<file path="config.mk">
export PLATFORM = ihp-sg13g2
export DESIGN_NAME = nihilist_stream_core
export DESIGN_NICKNAME = d
export VERILOG_FILES = /design/src/rtl/nihilist_pkg.sv /design/src/rtl/nihilist_lut.sv /design/src/rtl/nihilist_stream_core.sv
export SDC_FILE = /design/constraint.sdc
export NUM_CORES = 1
export LEC_CHECK = 0
export CORE_MARGIN = 35
export CORE_UTILIZATION = 60
export CTS_BUF_LIST = sg13g2_buf_16
export DETAILED_ROUTE_END_ITERATION = 10
export DONT_BUFFER_PORTS = 1
export PLACE_DENSITY = 0.78
export SYNTH_ARGS = -nofsm -noshare
export SYNTH_HDL_FRONTEND = slang
export SYNTH_SLANG_ARGS = --single-unit
</file>
<file path="constraint.sdc">
create_clock -name clk -period 6.2 [get_ports clk]
set_input_delay 0.93 -clock clk [delete_from_list [all_inputs] [get_ports clk]]
set_output_delay 0.93 -clock clk [all_outputs]
set_load 0.03 [all_outputs]
</file>
<file path="src/rtl/nihilist_pkg.sv">
// Shared constants and helpers for the Nihilist stream cipher on the MATEI Polybius square.
package nihilist_pkg;

  localparam int unsigned SQ_DIM          = 5;
  localparam int unsigned SQ_CELLS        = SQ_DIM * SQ_DIM;
  localparam int unsigned DEFAULT_KEY_LEN = 9;

  localparam logic MODE_ENC = 1'b0;
  localparam logic MODE_DEC = 1'b1;

  localparam logic [7:0] ERR_CHAR = 8'h00;
  localparam logic [7:0] PAD_CHAR = "A";

  // Row-major square; the first character of the string occupies the top byte.
  localparam logic [SQ_CELLS-1:0][7:0]        SQUARE      = "MATEIBCDFGHKLNOPQRSUVWXYZ";
  localparam logic [DEFAULT_KEY_LEN-1:0][7:0] DEFAULT_KEY = "PARASCHIV";

  typedef struct packed {
    logic       err;
    logic [7:0] data;
  } beat_t;

  function automatic logic [7:0] square_char(input int unsigned idx);
    return SQUARE[5'(SQ_CELLS - 1 - idx)];
  endfunction

  // Cell index to 10*row + col, both counted from 1.
  function automatic logic [7:0] square_code(input int unsigned idx);
    return 8'((idx / SQ_DIM + 1) * 10 + (idx % SQ_DIM) + 1);
  endfunction

  function automatic logic [7:0] default_key_char(input int unsigned idx);
    logic [7:0] ch;
    if (idx < DEFAULT_KEY_LEN) begin
      ch = DEFAULT_KEY[4'(DEFAULT_KEY_LEN - 1 - idx)];
    end else begin
      ch = PAD_CHAR;
    end
    return ch;
  endfunction

endpackage

</file>
<file path="src/rtl/nihilist_lut.sv">
// Bidirectional Polybius lookup: character to square code and square code to character.
module nihilist_lut
  import nihilist_pkg::*;
(
  input  logic [7:0] i_char,
  input  logic [7:0] i_code,
  output logic       o_code_valid_c,
  output logic [7:0] o_code_c,
  output logic       o_char_valid_c,
  output logic [7:0] o_char_c
);

  // Every cell is compared against both inputs; at most one cell matches each.
  always_comb begin
    o_code_valid_c = 1'b0;
    o_code_c       = 8'h00;
    o_char_valid_c = 1'b0;
    o_char_c       = 8'h00;
    for (int unsigned idx = 0; idx < SQ_CELLS; idx++) begin
      if (i_char == square_char(idx)) begin
        o_code_valid_c = 1'b1;
        o_code_c       = square_code(idx);
      end
      if (i_code == square_code(idx)) begin
        o_char_valid_c = 1'b1;
        o_char_c       = square_char(idx);
      end
    end
  end

endmodule

</file>
<file path="src/rtl/nihilist_stream_core.sv">
// Streaming Nihilist encrypt/decrypt engine with a run-time loadable rotating key.
module nihilist_stream_core
  import nihilist_pkg::*;
#(
  parameter  int unsigned KEY_MAX_LEN = 16,
  localparam int unsigned KEY_IDX_W   = $clog2(KEY_MAX_LEN)
) (
  input  logic                 clk,
  input  logic                 rst_n,
  input  logic                 i_mode,
  input  logic                 i_key_wr,
  input  logic [KEY_IDX_W-1:0] i_key_idx,
  input  logic [7:0]           i_key_char,
  input  logic                 i_key_len_wr,
  input  logic [KEY_IDX_W:0]   i_key_len,
  input  logic                 i_in_valid,
  output logic                 o_in_ready_c,
  input  logic                 i_in_sop,
  input  logic [7:0]           i_in_data,
  output logic                 o_out_valid,
  input  logic                 i_out_ready,
  output logic [7:0]           o_out_data,
  output logic                 o_out_err
);

  localparam int unsigned          LEN_W   = KEY_IDX_W + 1;
  localparam logic [LEN_W-1:0]     MAX_LEN = LEN_W'(KEY_MAX_LEN);

  logic [7:0]           r_key [KEY_MAX_LEN];
  logic [LEN_W-1:0]     r_key_len;
  logic [KEY_IDX_W-1:0] r_kpos;
  logic                 r_out_valid;
  beat_t                r_out;

  logic                 w_accept;
  logic [KEY_IDX_W-1:0] w_k;
  logic [LEN_W-1:0]     w_k_inc;
  logic [KEY_IDX_W-1:0] w_kpos_adv;
  logic [KEY_IDX_W-1:0] w_kpos_after_len;
  logic [LEN_W-1:0]     w_len_clamped;
  logic [7:0]           w_key_char;
  logic                 w_key_code_valid;
  logic [7:0]           w_key_code;
  logic                 w_key_rev_valid;
  logic [7:0]           w_key_rev_char;
  logic                 w_data_code_valid;
  logic [7:0]           w_data_code;
  logic                 w_plain_valid;
  logic [7:0]           w_plain;
  logic [8:0]           w_diff;
  logic                 w_key_idx_ok;
  beat_t                w_beat;
  logic                 w_unused_key;

  assign o_in_ready_c = !r_out_valid || i_out_ready;
  assign w_accept     = i_in_valid && o_in_ready_c;
  assign w_k          = i_in_sop ? '0 : r_kpos;
  assign w_key_char   = r_key[w_k];
  // Sign bit w_diff[8] marks a cipher number smaller than the key code.
  assign w_diff       = {1'b0, i_in_data} - {1'b0, w_key_code};
  assign w_key_idx_ok = LEN_W'(i_key_idx) < MAX_LEN;

  nihilist_lut u_key_lut (
    .i_char         (w_key_char),
    .i_code         (8'h00),
    .o_code_valid_c (w_key_code_valid),
    .o_code_c       (w_key_code),
    .o_char_valid_c (w_key_rev_valid),
    .o_char_c       (w_key_rev_char)
  );

  nihilist_lut u_data_lut (
    .i_char         (i_in_data),
    .i_code         (w_diff[7:0]),
    .o_code_valid_c (w_data_code_valid),
    .o_code_c       (w_data_code),
    .o_char_valid_c (w_plain_valid),
    .o_char_c       (w_plain)
  );

  assign w_unused_key = &{1'b0, w_key_rev_valid, w_key_rev_char};

  // A key character outside the square cannot produce a meaningful code, so it also flags an error.
  always_comb begin
    w_beat.err  = 1'b1;
    w_beat.data = ERR_CHAR;
    if (i_mode == MODE_ENC) begin
      if (w_key_code_valid && w_data_code_valid) begin
        w_beat.err  = 1'b0;
        w_beat.data = w_key_code + w_data_code;
      end
    end else if (w_key_code_valid && !w_diff[8] && w_plain_valid) begin
      w_beat.err  = 1'b0;
      w_beat.data = w_plain;
    end
  end

  always_comb begin
    w_k_inc          = LEN_W'(w_k) + LEN_W'(1);
    w_kpos_adv       = (w_k_inc >= r_key_len) ? '0 : w_k_inc[KEY_IDX_W-1:0];
    w_len_clamped    = i_key_len;
    if (i_key_len == '0) begin
      w_len_clamped = LEN_W'(1);
    end else if (i_key_len > MAX_LEN) begin
      w_len_clamped = MAX_LEN;
    end
    // A beat accepted alongside a length load counts as position 0 of the new rotation.
    w_kpos_after_len = (w_len_clamped == LEN_W'(1)) ? '0 : KEY_IDX_W'(1);
  end

  always_ff @(posedge clk) begin
    if (!rst_n) begin
      r_out_valid <= 1'b0;
      r_out       <= '0;
      r_kpos      <= '0;
      r_key_len   <= LEN_W'(DEFAULT_KEY_LEN);
      for (int unsigned i = 0; i < KEY_MAX_LEN; i++) begin
        r_key[KEY_IDX_W'(i)] <= default_key_char(i);
      end
    end else begin
      if (w_accept) begin
        r_out_valid <= 1'b1;
        r_out       <= w_beat;
      end else if (i_out_ready) begin
        r_out_valid <= 1'b0;
      end

      if (i_key_len_wr) begin
        r_key_len <= w_len_clamped;
        r_kpos    <= w_accept ? w_kpos_after_len : '0;
      end else if (w_accept) begin
        r_kpos <= w_kpos_adv;
      end

      if (i_key_wr && w_key_idx_ok) begin
        r_key[i_key_idx] <= i_key_char;
      end
    end
  end

  assign o_out_valid = r_out_valid;
  assign o_out_data  = r_out.data;
  assign o_out_err   = r_out.err;

endmodule

</file>
==> Word level (Yosys, flattened, before mapping) <==
Memory sizes are Yosys's and may differ from the RTL's.
Index checks and enable logic that the tools add are counted.
{ "classes": {"addsub": 3, "n_lt_le_gt_ge": 2, "n_eq_ne": 76, "muxes": 170, "n_reduce_logical": 11} }
{ "ops": {"columns": ["operator", "n"], "rows": [
  ["equality test 8 x 7 -> 1 bit (second input constant)", 50],
  ["2-to-1 mux 7 bit", 25],
  ["2-to-1 mux 6 bit", 28],
  ["equality test 8 x 6 -> 1 bit (second input constant)", 14],
  ["2-to-1 mux 1 bit", 84],
  ["2-to-1 mux 5 bit", 14],
  ["2-to-1 mux 4 bit", 15],
  ["equality test 8 x 5 -> 1 bit (second input constant)", 6],
  ["equality test 8 x 4 -> 1 bit (second input constant)", 5],
  ["2-to-1 mux 9 bit", 3],
  ["subtractor 8 x 8 -> 9 bit", 1],
  ["adder 8 bit", 1],
  ["2-to-1 mux 8 bit", 1],
  ["OR reduction 8 bit", 1],
  ["adder 4 x 1 -> 5 bit (second input constant)", 1],
  ["equality test 5 x 1 -> 1 bit (second input constant)", 1],
  [">= comparator 5 bit", 1],
  ["greater-than comparator 5 bit (second input constant)", 1],
  ["zero test 5 bit", 1],
  ["logical AND 1 bit", 4],
  ["nonzero test 2 bit", 2],
  ["zero test 1 bit", 2],
  ["logical OR 1 bit", 1]
]} }
{ "totals": {"ff_bits": 19, "ramBits": 128, "input_bits": 33, "output_inout_bits": 11, "elab_cells": 268, "mem_count": 1} }
{ "mem_list": {"columns": ["name", "words", "word_bits", "rd", "rd_clocked_by_memory_dff", "wr", "line_no", "rtl"], "rows": [
  ["r_key", 16, 8, 1, 0, 16, "nihilist_stream_core.sv:29", "logic [7:0] r_key [KEY_MAX_LEN];"]
]} }

==> Depth between registers and ports, before layout <==
Gate-level depths: netlist of run 1.
An unclocked memory read counts as a cell.
{ "depth": {"word_depth": 58, "mapped_depth": 28, "depth_no_buf": 17} }

==> Cells and area by module <==
Synthesis of run 1 repeated with hierarchy kept, for this count alone.
{ "unflattened": {"cells_unflattened": 1307, "area_unflattened_um2": 18282.5} }
{ "by_module_without_submodules": {"columns": ["module", "n_inst", "cells_each", "area_per_inst_um2", "seq_area_each_um2"], "rows": [
  ["nihilist_stream_core", 1, 1003, 15354.6, 7201.4],
  ["nihilist_lut", 2, 152, 1464.0, 0.0]
]} }

==> Worst setup path after synthesis of run 1 <==
No wires, ideal clock.
{ "synth_path": {"path_type": "input to register", "start": "input port i_in_sop", "end": "register r_out (netlist bit o_out_data[0])", "setup_ns": 0.139, "arrival_ns": 3.522, "t_required_ns": 6.061, "path_slack_ns": 2.539, "cell_stages": 25, "path_buffers": 9, "path_cell_list": "buf_8 buf_4 buf_4 a221oi_1 nor2b_1 or3_1 buf_2 a221oi_1 nor4_1 nor4_1 a22oi_1 buf_2 o21ai_1 a22oi_1 buf_4 or4_1 and4_1 buf_8 or2_1 buf_4 o21ai_1 nand3b_1 o21ai_1 buf_4 a221oi_1"} }
{ "synth_between": {"elab_chain_len": 58, "elab_cells_between_ends": 161, "cone_classes": "add/sub: 2; eq/ne: 50; mux: 104; reduce/logical: 4; memory: 1"} }
{ "synth_lines": {"columns": ["element", "line_no", "rtl"], "rows": [
  ["start: declaration", "nihilist_stream_core.sv:18", "input logic i_in_sop,"],
  ["2-to-1 mux 4 bit (*)", "nihilist_stream_core.sv:57", "assign w_k = i_in_sop ? '0 : r_kpos;"],
  ["memory (16 x 8 bit) (*)", null, null],
  ["equality test 8 x 7 -> 1 bit", "nihilist_lut.sv:20", "if (i_char == square_char(idx)) begin"],
  ["2-to-1 mux 4 bit (5 in a row)", "nihilist_lut.sv:20", null],
  ["2-to-1 mux 5 bit (6 in a row)", "nihilist_lut.sv:20", null],
  ["2-to-1 mux 6 bit (14 in a row)", "nihilist_lut.sv:20", null],
  ["subtractor 8 x 8 -> 9 bit", "nihilist_stream_core.sv:60", "assign w_diff = {1'b0, i_in_data} - {1'b0, w_key_code};"],
  ["equality test 8 x 4 -> 1 bit", "nihilist_lut.sv:24", "if (i_code == square_code(idx)) begin"],
  ["2-to-1 mux 1 bit (25 in a row)", "nihilist_lut.sv:24", null],
  ["logical AND 1 bit", "nihilist_stream_core.sv:92", "end else if (w_key_code_valid && !w_diff[8] && w_plain_valid) begin"],
  ["2-to-1 mux 9 bit", "nihilist_stream_core.sv:92", null],
  ["2-to-1 mux 9 bit (*)", "nihilist_stream_core.sv:87", "if (i_mode == MODE_ENC) begin"],
  ["end signal: assignment", "nihilist_stream_core.sv:123", "r_out <= w_beat;"],
  ["end: declaration", "nihilist_stream_core.sv:33", "beat_t r_out;"]
]} }
Every way passes the cells marked *; elsewhere a longest branch is shown, timed or not.
A chain may end at the register's enable or synchronous reset.

==> Worst setup path in the final report of run 1 <==
{ "layout_path": {"start": "register r_kpos[0]", "end": "register r_out (netlist bit o_out_data[0])"} }
{ "layout_between": {"elab_chain_len": 58, "elab_cells_between_ends": 161, "cone_classes": "add/sub: 2; eq/ne: 50; mux: 104; reduce/logical: 4; memory: 1"} }
{ "layout_lines": {"columns": ["element", "line_no", "rtl"], "rows": [
  ["start: declaration", "nihilist_stream_core.sv:31", "logic [KEY_IDX_W-1:0] r_kpos;"],
  ["start signal: assignment", "nihilist_stream_core.sv:130", "r_kpos <= w_accept ? w_kpos_after_len : '0;"],
  ["start signal: assignment", "nihilist_stream_core.sv:132", "r_kpos <= w_kpos_adv;"],
  ["2-to-1 mux 4 bit (*)", "nihilist_stream_core.sv:57", null],
  ["memory (16 x 8 bit) (*)", null, null],
  ["equality test 8 x 7 -> 1 bit", "nihilist_lut.sv:20", null],
  ["2-to-1 mux 4 bit (5 in a row)", "nihilist_lut.sv:20", null],
  ["2-to-1 mux 5 bit (6 in a row)", "nihilist_lut.sv:20", null],
  ["2-to-1 mux 6 bit (14 in a row)", "nihilist_lut.sv:20", null],
  ["subtractor 8 x 8 -> 9 bit", "nihilist_stream_core.sv:60", null],
  ["equality test 8 x 4 -> 1 bit", "nihilist_lut.sv:24", null],
  ["2-to-1 mux 1 bit (25 in a row)", "nihilist_lut.sv:24", null],
  ["logical AND 1 bit", "nihilist_stream_core.sv:92", null],
  ["2-to-1 mux 9 bit", "nihilist_stream_core.sv:92", null],
  ["2-to-1 mux 9 bit (*)", "nihilist_stream_core.sv:87", null]
]} }
Marks and branches as above.

==> results of run 1 <==
## per-layer routing
| metal | wire (um) | vias to the layer above |
|---|---|---|
| Metal5 | 44 | - |
| Metal4 | 2247 | 8 |
| Metal3 | 16930 | 422 |
| Metal2 | 19990 | 4319 |
| Metal1 | - | 4703 |
## layout by cell type, fill, tap and decap left out, drive strengths merged, types with 6 or more instances in the layout
| master | instances |
|---|---|
| inv | 56 |
| xor2 | 6 |
| buf | 110 |
| tiehi | 146 |
| mux2 | 56 |
| nor3 | 42 |
| nand3 | 31 |
| nand3b | 10 |
| mux4 | 8 |
| dfrbpq | 146 |
| a221oi | 33 |
| or2 | 8 |
| and2 | 20 |
| a21o | 29 |
| nand2b | 49 |
| or4 | 6 |
| o21ai | 155 |
| nor2b | 23 |
| nand2 | 253 |
| nor4 | 17 |
| a22oi | 36 |
| nor2 | 81 |
| xnor2 | 23 |
| nand4 | 11 |
| a21oi | 63 |
## flip-flops by register name (all words and copies together) (netlist names)
signal       count
r_key          128
o_out_data       7
r_kpos           4
o_out_err        1
r_key_len        5
o_out_valid      1
## through the flow
stage	hold slack, ns	std cells	util	power, mW
after detailed placement	0.2858	1371	0.6271	1.484
final	0.2906	1434	0.7045	3.040
after CTS	0.2918	1434	0.7045	3.039
after global placement	0.2805	1371	0.6271	1.482
after floorplan	0.2700	1436	-	1.470
after global routing	0.3019	1434	0.7045	3.111
## final cells by class
type	instances	area share
Multi-Input combinational cell	975	0.4653
Sequential cell	146	0.3416
Clock buffer	49	0.1062
Tie cell	147	0.05096
Timing Repair Buffer	61	0.02115
Inverter	42	0.01118
Clock inverter	14	0.003640
## worst max path at each step
stage,start,end,slack [ns]
2_1_floorplan,i_in_sop,o_out_data[0],2.54
3_3_place_gp,i_in_sop,o_out_data[0],1.80
3_5_place_dp,i_in_sop,o_out_err,1.64
4_1_cts,r_kpos[0],o_out_err,1.82
5_1_grt,r_kpos[0],o_out_data[1],1.43
6_report,r_kpos[0],o_out_data[0],1.75
## worst min-delay path, cell delays in order, from the launching register on
cell and delay (ns):
sg13g2_dfrbpq_1 0.17, sg13g2_nand2_1 0.04, sg13g2_o21ai_1 0.05
## power by group through the flow
stage	logic [mW]	clock network [mW]	registers, mW
CTS	0.207	1.56	1.27
global placement	0.204	0	1.28
detailed placement	0.205	0	1.28
finish	0.214	1.56	1.27
floorplan	0.194	0	1.28
global route	0.234	1.61	1.27
## cells by family after synthesis
kind of cell,after synthesis,synth area share
AOI/OAI and AO/OA,316,0.1769
xor gates and xnor gates,29,0.02297
buffers and inverters,168,0.07752
DFF,146,0.3902
muxes,64,0.07207
other,2,0.0007920
and+or+nand+nor,566,0.2595
==> results.txt, run 1 <==
The run finished, with violations left. The final reports fail on max-fanout violations. The static power due to leakage came out at around 680 nW.

Setup violations remaining at the end of the flow were counted as 0. The residual overflow from global routing is 0. Entering global routing, the biggest net connects between 150 and 200 pins.

The slowest cell on the critical path is sg13g2_xnor2_1. The wire length reported by the detailed router came out at a little under 40000 um. The final route contains roughly 9500 vias. The number of global-route vias before repair came out at approximately 8900.

Buffers placed on the I/O ports in this run total 0. Yosys attributes the largest share of cell area to sg13g2_dfrbpq_1 (39%), sg13g2_nand2_1 (9.9%), sg13g2_o21ai_1 (7.7%). For this run, the number of Yosys warnings is 1. The maximum single-stage delay on the critical path is 0.47 ns. The achievable clock frequency is around 220 MHz. The number of cells traversed by the worst register-to-register path is 20. Dividing the final minimum period by the clock period gives 0.7180. The synthesized instance count is ~1300. The worst setup path is launched from a flip-flop.

The number of cells on the critical path is 20. The TritonCTS clock tree is built. The number of failing hold endpoints at the final stage is 0. The tap cell count is 0. The final weighted congestion in routability-driven placement came out at between 0.5 and 0.6. The top-level I/O count came out at between 40 and 50. The clock reaches the later pin of the worst-skew pair after approximately 0.29 ns. STA classifies the critical path endpoint as a flip-flop. The layout has ~1400 filler cells. The sequential cell area is roughly 0.0072 mm2. Detailed placement finished with a half-perimeter wire length of ~28000 um. The largest total area in the synthesized netlist belongs to sg13g2_dfrbpq_1.

The number of antenna violations at the first check in global routing is 0. The detailed-route DRC error count came out at 0. The pre-antenna-repair detailed-routing pass consisted of 5 iterations. After clock tree synthesis, the flow added hold-fix buffers numbering 0. The post-layout net count came out at approximately 1500. The sequential cell fraction of total power came out at 0.418. The category of the most critical setup path is flip-flop to flip-flop.

The top fanout value on the critical path came out at 8. The remaining antenna violation count is 0. The Metal2 usage is 0.2210. The global router's overall resource usage came out at 0.08656. The maximum clock path buffer count came out at 3. Traced cell by cell, the critical path runs through buf_1, buf_1, buf_1, mux4_1, o21ai_1, a21oi_1, a21oi_2, buf_1, nor2_1, o21ai_1, a21oi_1, o21ai_1, xnor2_1, xnor2_1, or4_1, nor2_2, a22oi_1, nand3_1, o21ai_1, a221oi_1.

Counting instances in the post-synthesis netlist gives the leading cell types as sg13g2_nand2_1 (251), sg13g2_o21ai_1 (155), sg13g2_dfrbpq_1 (146). The switching part of the total power is 0.1817. The area fraction of the dominant cell type after synthesis came out at 0.3902. The total core area is 0.02972 mm2. Between clock sinks in the finished design, the worst skew comes to about 0.0093 ns. From synthesis to final layout, the design area changed by 14.23%. In this run the vertical extent of the chip is between 200 and 250 um. The average via count per standard cell came out at ~6.6. The antenna diode count is 0. The wire length of the first global-routing pass came out at 61150 um. The data required time of the critical path came out at about 6.3 ns. Among all flip-flop cells after synthesis, the most frequent one is sg13g2_dfrbpq_1.

The average detailed-routed wire length per instance is ~27 um. The count of H-tree levels built during CTS came out at 5. The min-delay analysis places its worst path in the category flip-flop to flip-flop. The headroom to the max-slew limit came out at 0.6715. The full die area is 0.05992 mm2.

A synthesized cell averages ~14 um2. The share of power burned in the clock network came out at 0.512. The global routing stage identified its most utilized layer as Metal2. The count of buffers added by post-CTS timing repair for setup came out at 0. In this run the register-to-register setup slack is ~1.7 ns.

The maximum resistive drop on vdd is between 3 and 4 mV. The final non-filler cell area is around 0.021 mm2. Power spread over the standard cell area amounts to roughly 150 mW/mm2. Among cell families on the critical path, the largest total delay comes from compound AO/OA/AOI/OAI gates. The initial standard-cell utilization of the core is 0.6167. The max-fanout violation count came out at 1. The worst hold path terminates at r_key[1][2]. The source of the worst register-to-register timing path is r_kpos[0].

The post-detailed-placement cell area is between 0.015 and 0.02 mm2. The count of different cell masters after synthesis is 39. The worst register-to-register path ends at o_out_data[0].

The cell-internal power came out at about 2.5 mW. The cell count of the worst hold path came out at 2. In the post-synthesis netlist, the cell with the most instances is sg13g2_nand2_1. The share of the Yosys chip area taken by registers is 0.3902. The arrival time at the worst endpoint is around 4.6 ns. The number of buffers and inverters on the critical path is 4. The number of max-capacitance violations reported is 0. Setup repair after global routing left no endpoint under its margin. The number of flip-flops and latches in the synthesized netlist is between 100 and 150. The initial DRC count is 760.

The final count of pins violating max slew is 0. Clock-pin slew was measured on the worst setup and hold paths at roughly 0.020 ns. The total negative setup slack is 0 ns. The number of buffers added by the clock tree synthesis step is between 40 and 50.

For this run, global-route usage on Metal3 was measured as 0.1318. The share of layout cells above drive strength 1 is 0.04463. The area occupied by multi-input gates came out at between 0.009 and 0.01 mm2. The launch instance of the worst min-delay path is r_key[1][2]. The switching power total came out at roughly 0.55 mW.

The combinational cell fraction of total power is 0.070. The worst-margin pin slew came out at between 0.8 and 0.9 ns. The cell sitting at the root of the clock tree is a sg13g2_buf_16. The minimum setup slack in the final design is around 1.7 ns. The CTS sink count is about 150. In the global route stage, Metal4 resource usage came out at 0.002914. The die span in x is 244.8 um. The post-route minimum period came out at roughly 4.5 ns. The floorplan has 45 rows.

The cell area that synthesis handed to floorplanning was roughly 0.018 mm2. The number of gates resized after CTS was 0. The setup slack at placement is around 1.6 ns.
Power figures use the tool's default switching activity.
==> run 2, diff against run 1 <==
--- a/config.mk
+++ b/config.mk
@@ -5,12 +5,13 @@
 export SDC_FILE = /design/constraint.sdc
 export NUM_CORES = 1
 export LEC_CHECK = 0
+export ABC_AREA = 1
 export CORE_MARGIN = 35
-export CORE_UTILIZATION = 60
+export CORE_UTILIZATION = 58
 export CTS_BUF_LIST = sg13g2_buf_16
 export DETAILED_ROUTE_END_ITERATION = 10
 export DONT_BUFFER_PORTS = 1
-export PLACE_DENSITY = 0.78
+export PLACE_DENSITY = 0.79
 export SYNTH_ARGS = -nofsm -noshare
 export SYNTH_HDL_FRONTEND = slang
 export SYNTH_SLANG_ARGS = --single-unit
==> constraint.sdc (replaced) <==
create_clock -name clk -period 3.75 [get_ports clk]
set_input_delay 0.5625 -clock clk [delete_from_list [all_inputs] [get_ports clk]]
set_output_delay 0.5625 -clock clk [all_outputs]
set_load 0.03 [all_outputs]
==> results.txt, run 2 <==
The flow ran to the end, but the final reports show violations. The checks that failed: max-fanout violations. The post-route minimum period came out at roughly 3.4 ns. The routed length on Metal2 came out at 19400 um. The number of antenna violations at the first check in global routing came out at 0.

The post-synthesis average cell area came out at roughly 13 um2. The worst-skew pair later-pin latency came out at ~0.30 ns. Once detailed placement completed, the half-perimeter wirelength came to between 20000 and 30000 um. For this run, the leading register cell type out of synthesis is sg13g2_dfrbpq_1.

The maximum resistive drop on vdd came out at just under 7 mV. The number of filler instances in the final layout came out at ~1400. The critical path is of the flip-flop to flip-flop type.

The min-delay analysis places its worst path in the category flip-flop to flip-flop. Dividing the detail-routed wire length by the instance count gives between 20 and 30 um. The full die area came out at between 0.05 and 0.06 mm2. The number of failing hold endpoints at the final stage is 0.

Sorting the synthesized cells by area gives the leading types as sg13g2_dfrbpq_1 (43%), sg13g2_nand2_1 (12%), sg13g2_o21ai_1 (7.1%). The count of different cell masters after synthesis came out at 35. sg13g2_dfrbpq_1 takes more of the synthesized area than any other cell. The library cell appearing most often on the critical path is sg13g2_nand2_2. The maximum single-stage delay on the critical path came out at roughly 0.25 ns. From left edge to right edge, the die measures between 200 and 250 um. Across all setup checks in the final design, the least slack found is roughly 0.31 ns. The TritonCTS clock tree is built. The setup slack at placement came out at ~0.057 ns.

During tapcell insertion the tool placed 0 well taps. The post-layout net count came out at around 1500. The headroom to the max-slew limit is 0.7751. The final weighted congestion in routability-driven placement came out at roughly 0.54. The worst-margin pin slew came out at roughly 0.56 ns. Of the total power, the share spent switching nets is 0.1882. The number of max-capacitance violations reported came out at 0. The wire length reported by the detailed router came out at 37860 um.

The area occupied by multi-input gates came out at 0.008050 mm2. The worst hold-check slack came out at about 0.29 ns. The number of warning messages in the yosys log came out at 1. Of the total power, registers draw 0.418. In the finished design, the share of the clock period the worst path needs comes to 0.9162. The most common cell in the synthesized netlist is sg13g2_nand2_1. The antenna diode count came out at 0.

Of the cells placed in the final design, the portion with a size suffix greater than 1 is 0.1101. STA classifies the critical path startpoint as a flip-flop. The remaining antenna violation count is 0. STA classifies the critical path endpoint as a flip-flop. The layout overhead on the synthesized area is 20.28%. Wire segments on Metal4 add up to approximately 2600 um in the final route. The max-fanout violation count came out at 1. STA puts the critical path data arrival time at 3.59 ns.

The tree is rooted in a sg13g2_buf_16. The data required time of the critical path came out at about 3.9 ns. The length of the first detailed-routing pass in iterations came out at 5. The library cells used most frequently in the layout, excluding fill and tap cells, are sg13g2_nand2_1 (279), sg13g2_inv_1 (162), sg13g2_tiehi (146).

The first global-routing pass estimated a little under 60000 um of wire. The number of buffers added by the clock tree synthesis step is just under 50. In the routed design, unresolved DRC markers number 0. The total overflow left after global routing is 0. The core region is between 0.02 and 0.03 mm2. The highest metal layer carrying signal wires in the routed design is Metal5. The global router's overall resource usage came out at 0.08587. The switching power total came out at between 0.9 and 1 mW.

The number of flip-flops in the largest register came out at ~130. The number of flip-flops and latches in the synthesized netlist came out at between 100 and 150. The synthesized instance count is about 1300.

For this block, the initial DRC count from the detailed router was approximately 560. The average via count per standard cell came out at 5.971. The synthesized cell area is between 0.015 and 0.02 mm2. The share of the Yosys chip area taken by registers is 0.4302. The die is 239.3 um tall. The internal power of the cells totals roughly 4.1 mW. The number of buffers inserted by hold repair at cts came out at 0. Setup total negative slack on the finished layout was measured at 0 ns. The clock-pin slew reported for the worst setup and hold paths after clock tree synthesis came out at ~0.02 ns.

The top-level I/O count came out at 44. More flip-flops sit in one register than any other, and that register is r_key. The maximum clock path buffer count came out at 3. In the synthesized netlist, the cells that appear most often are sg13g2_nand2_1 (280), sg13g2_inv_1 (148), sg13g2_dfrbpq_1 (146).

The share of power burned in the clock network is 0.512. The achievable clock frequency came out at 291.0 MHz. The final setup skew came out at roughly 0.021 ns.

The slowest stage of the critical path is the sg13g2_dfrbpq_2 cell. The initial standard-cell utilization of the core came out at 0.5917. The count of H-tree levels built during CTS came out at 5. The combinational cell fraction of total power is 0.070. The static power due to leakage came out at approximately 630 nW.

The initialized floorplan defines 44 standard-cell rows. The clock net in this run drives a total of around 150 sinks. The number of global-route vias before repair is 8538. The power density over cell area came out at around 250 mW/mm2. Leaving out fill and tap cells, the most frequent cell in the layout is sg13g2_nand2_1. The via count of the routed design is just under 9000. Setup repair after global routing left no endpoint under its margin.

Registers take approximately 0.007 mm2. The share of synthesized area in the top cell type comes to 0.4302. The Metal3 wirelength from detailed routing is roughly 16000 um. The final count of pins violating max slew came out at 0. Entering global routing, the biggest net connects 17 pins. The port buffer count came out at 0. Setup violations remaining at the end of the flow were counted as 0.

The top fanout value on the critical path is 8.
## run 2: metrics by stage
step           instance area, um2  total power, mW  instances    util
3_3_place_gp                17560            2.448       1421  0.6250
4_1_cts                     19860            5.034       1484  0.7068
2_1_floorplan               17680            2.380       1398       -
5_1_grt                     20000            5.171       1498  0.7118
3_5_place_dp                17560            2.453       1421  0.6250
6_report                    20000            5.038       1498  0.7118
## run 2: timing repair
item                                    CTS  global route
setup buffers                             0            14
resized for setup                         0            11
endpoints found under the setup margin    0             7
## run 2: kinds of logic after synthesis
| logic type | share of synthesized area |
|---|---|
| other cells | 0.0008730 |
| compound gates | 0.1386 |
| xor+xnor | 0.01397 |
| buf+inv | 0.08599 |
| simple gates | 0.3304 |
| flops | 0.4302 |
## run 2: layout make-up
cell class	count	share of cell area
tie	147	0.05334
clock inverter	14	0.003810
multi-input combinational	914	0.4025
sequential	146	0.3578
timing repair buffer	72	0.02739
clock buffer	49	0.1111
inverter	156	0.04409
## run 2: final timing paths
check / cells after the start / end / slack [ns] / startpoint
max: 36 / o_out_data[4] / 0.31 / r_kpos[0]
min: 2 / r_key[2][3] / 0.29 / r_key[2][3]
max reg2reg: 36 / o_out_data[4] / 0.31 / r_kpos[0]
min reg2reg: 2 / r_key[2][3] / 0.29 / r_key[2][3]
## run 2: worst max-delay path: cells and delay by family (launching register included)
family	cells	cell delay (ns)
compound gates	3	0.29
buf+inv	4	0.43
flops	1	0.25
simple gates	29	2.33
## run 2: power by group through the flow
stage	sequential [mW]	clock [mW]	combinational (mW)
after floorplan	2.11	0	0.267
after global placement	2.12	0	0.330
after detailed placement	2.12	0	0.335
after CTS	2.11	2.59	0.338
after global routing	2.11	2.67	0.393
final	2.11	2.58	0.351
## run 2: metal layers
layer   GRT usage  up-vias
Metal5          0        -
Metal4   0.003944        3
Metal3     0.1290      389
Metal2     0.2198     4063
Metal1          -     4490
==> run 3, diff against run 2 <==
--- a/config.mk
+++ b/config.mk
@@ -7,11 +7,10 @@
 export LEC_CHECK = 0
 export ABC_AREA = 1
 export CORE_MARGIN = 35
-export CORE_UTILIZATION = 58
+export CORE_UTILIZATION = 40
 export CTS_BUF_LIST = sg13g2_buf_16
 export DETAILED_ROUTE_END_ITERATION = 10
 export DONT_BUFFER_PORTS = 1
-export PLACE_DENSITY = 0.79
 export SYNTH_ARGS = -nofsm -noshare
 export SYNTH_HDL_FRONTEND = slang
 export SYNTH_SLANG_ARGS = --single-unit
==> results.txt, run 3 (synthesized netlist as in run 2, its figures left out) <==
The run finished, with violations left. The checks that failed: max-fanout violations. For this design, the sink count on the clock tree is 146. The achievable clock frequency is between 200 and 300 MHz. The max-fanout violation count came out at 1. The data required time of the critical path is between 3 and 4 ns. The worst-skew pair later-pin latency came out at about 0.29 ns. The routed length on Metal2 is between 15000 and 20000 um. The longest clock path from root to sink contains 3 buffers. The average detailed-routed wire length per instance came out at 25.68 um. Power spread over the standard cell area amounts to roughly 250 mW/mm2. For this design the top-level I/O count stands at 44. The number of antenna violations at the first check in global routing is 0. The final count of pins violating max slew is 0. The maximum resistive drop on vdd is between 3 and 4 mV. The height of the die came out at 273.9 um. The die covers approximately 0.075 mm2.

The worst setup path is captured at a flip-flop. The static power due to leakage is between 1000 and 1500 nW. The initial DRC count is 590. The register with the highest flop count is r_key.

The final setup skew is approximately 0.0051 ns. In the detailed route, the total length drawn on Metal4 is 1420 um. STA classifies the critical path startpoint as a primary input.

In this run the number of H-tree levels came out at 5. The root buffer cell chosen for the clock tree is sg13g2_buf_16. The total overflow left after global routing is 0.

The HPWL after detailed placement is roughly 30000 um. The top fanout value on the critical path is 8. The min-delay analysis places its worst path in the category flip-flop to flip-flop. The initial standard-cell utilization of the core is 0.4078.

The fraction of the cycle the final worst path needs came out at 0.9129. The routed design could run at a clock period as short as ~3.4 ns. The average via count per standard cell came out at roughly 6. Entering global routing, the biggest net connects 17 pins. The detailed-route DRC error count is 0. The tool flagged a number of max-cap violations equal to 0. The remaining antenna violation count came out at 0. Port buffering added 0 buffers.

For this run, global-route usage on Metal2 was measured as 0.1562. The number of filler instances in the final layout came out at approximately 2400. The slowest cell on the critical path is sg13g2_nor3_2. Summed over all nets, wire length on Metal3 after detailed routing comes to between 15000 and 20000 um.

The die span in x is roughly 270 um. The number of flip-flops in the largest register came out at around 130. For this run, the total global-route usage over all layers was measured as 0.06679. The number of buffers added by the clock tree synthesis step came out at 49. At the end of routability-driven placement, the weighted congestion stood at slightly above 0.5. The via count of the routed design is just under 9000. The minimum setup slack in the final design came out at roughly 0.33 ns. The TritonCTS clock tree is built. Across the placement rows, the number of tap cells is 0. The category of the most critical setup path is primary input to flip-flop. The share of layout cells above drive strength 1 came out at 0.1089. The antenna diode count came out at 0. The Metal3 demand-to-capacity share in global routing is 0.1140.

The post-layout net count is about 1500. The setup slack at placement is roughly 0.062 ns. The global-route track usage on Metal4 is 0.0009525.

At the worst endpoint, the arrival time is 3.58 ns. The first global-routing pass estimated approximately 60000 um of wire. For this block, the routed nets add up to between 30000 and 40000 um of wire.

Relative to the synthesized area, the layout overhead comes to 20.44%. The clock-pin slew reported for the worst setup and hold paths after clock tree synthesis is 0.02 ns. Setup violations remaining at the end of the flow were counted as 0. The number of buffers inserted by hold repair at cts is 0. The worst-margin pin slew came out at between 0.4 and 0.5 ns. The headroom to the max-slew limit is 0.8171. Across all hold checks on the routed design, the worst slack comes to 0.2857 ns. The number of global-route vias before repair was roughly 8600. The first detailed-routing pass ran for 5 iterations. The total core area is between 0.04 and 0.05 mm2. The placement row count is 53. Among the stages of the critical path, the cell type that occurs most often is sg13g2_nand2_2.

The maximum single-stage delay on the critical path came out at roughly 0.2 ns. The global routing stage identified its most utilized layer as Metal2. The library cells used most frequently in the layout, excluding fill and tap cells, are sg13g2_nand2_1 (280), sg13g2_inv_1 (162), sg13g2_tiehi (146).

The most frequent standard cell in the layout excluding fill and tap cells is sg13g2_nand2_1. The number of failing hold endpoints at the final stage was 0.
[run 3: what timing repair did]
| item | in CTS | in global routing |
|---|---|---|
| setup endpoints to repair | 0 | 7 |
| setup buffers | 0 | 6 |
| hold endpoints to repair | 0 | 0 |
| resized for setup | 0 | 6 |
[run 3: power breakdown]
group | internal [mW] | switching [mW] | total [mW]
Combinational | 0.103 | 0.255 | 0.357
Sequential | 2.09 | 0.0180 | 2.11
Clock | 1.90 | 0.683 | 2.59
[run 3: per-layer routing]
layer / share of wire / vias to the layer above
Metal1: - / 4497
Metal4: 0.037 / 6
Metal5: 0.0014 / -
Metal3: 0.47 / 265
Metal2: 0.49 / 3989
[run 3: stage by stage]
stage / area (um2) / std cells / power [mW] / util / TNS, ns
2_1_floorplan: 17680 / 1398 / 2.380 / - / 0
3_3_place_gp: 17660 / 1428 / 2.463 / 0.4332 / 0
3_5_place_dp: 17660 / 1428 / 2.466 / 0.4332 / 0
4_1_cts: 19960 / 1491 / 5.048 / 0.4896 / 0
5_1_grt: 20030 / 1497 / 5.180 / 0.4912 / -0.003064
6_report: 20030 / 1497 / 5.049 / 0.4912 / 0
[run 3: worst max-delay path, delay by kind of cell]
family	cells	cell delay, ns
simple gates	26	2.26
compound gates	3	0.38
xor+xnor	1	0.12
buf+inv	3	0.25
[run 3: area by class of cell]
type,instances,area [um2],share of cell area
Clock buffer,49,2223,0.1110
Clock inverter,14,76.20,0.003805
Inverter,156,881.8,0.04403
Multi-Input combinational cell,914,8040,0.4014
Sequential cell,146,7156,0.3573
Tie cell,147,1067,0.05327
Timing Repair Buffer,71,584.2,0.02917
[run 3: final timing paths]
| path | startpoint | end | slack, ns | depth (start not counted) |
|---|---|---|---|---|
| hold reg to reg | r_key[6][6] | r_key[6][6] | 0.29 | 2 |
| setup reg to reg | r_kpos[1] | o_out_data[0] | 0.34 | 33 |
| setup / recovery | i_in_sop | o_out_data[0] | 0.33 | 33 |
| hold / removal | r_key[6][6] | r_key[6][6] | 0.29 | 2 |
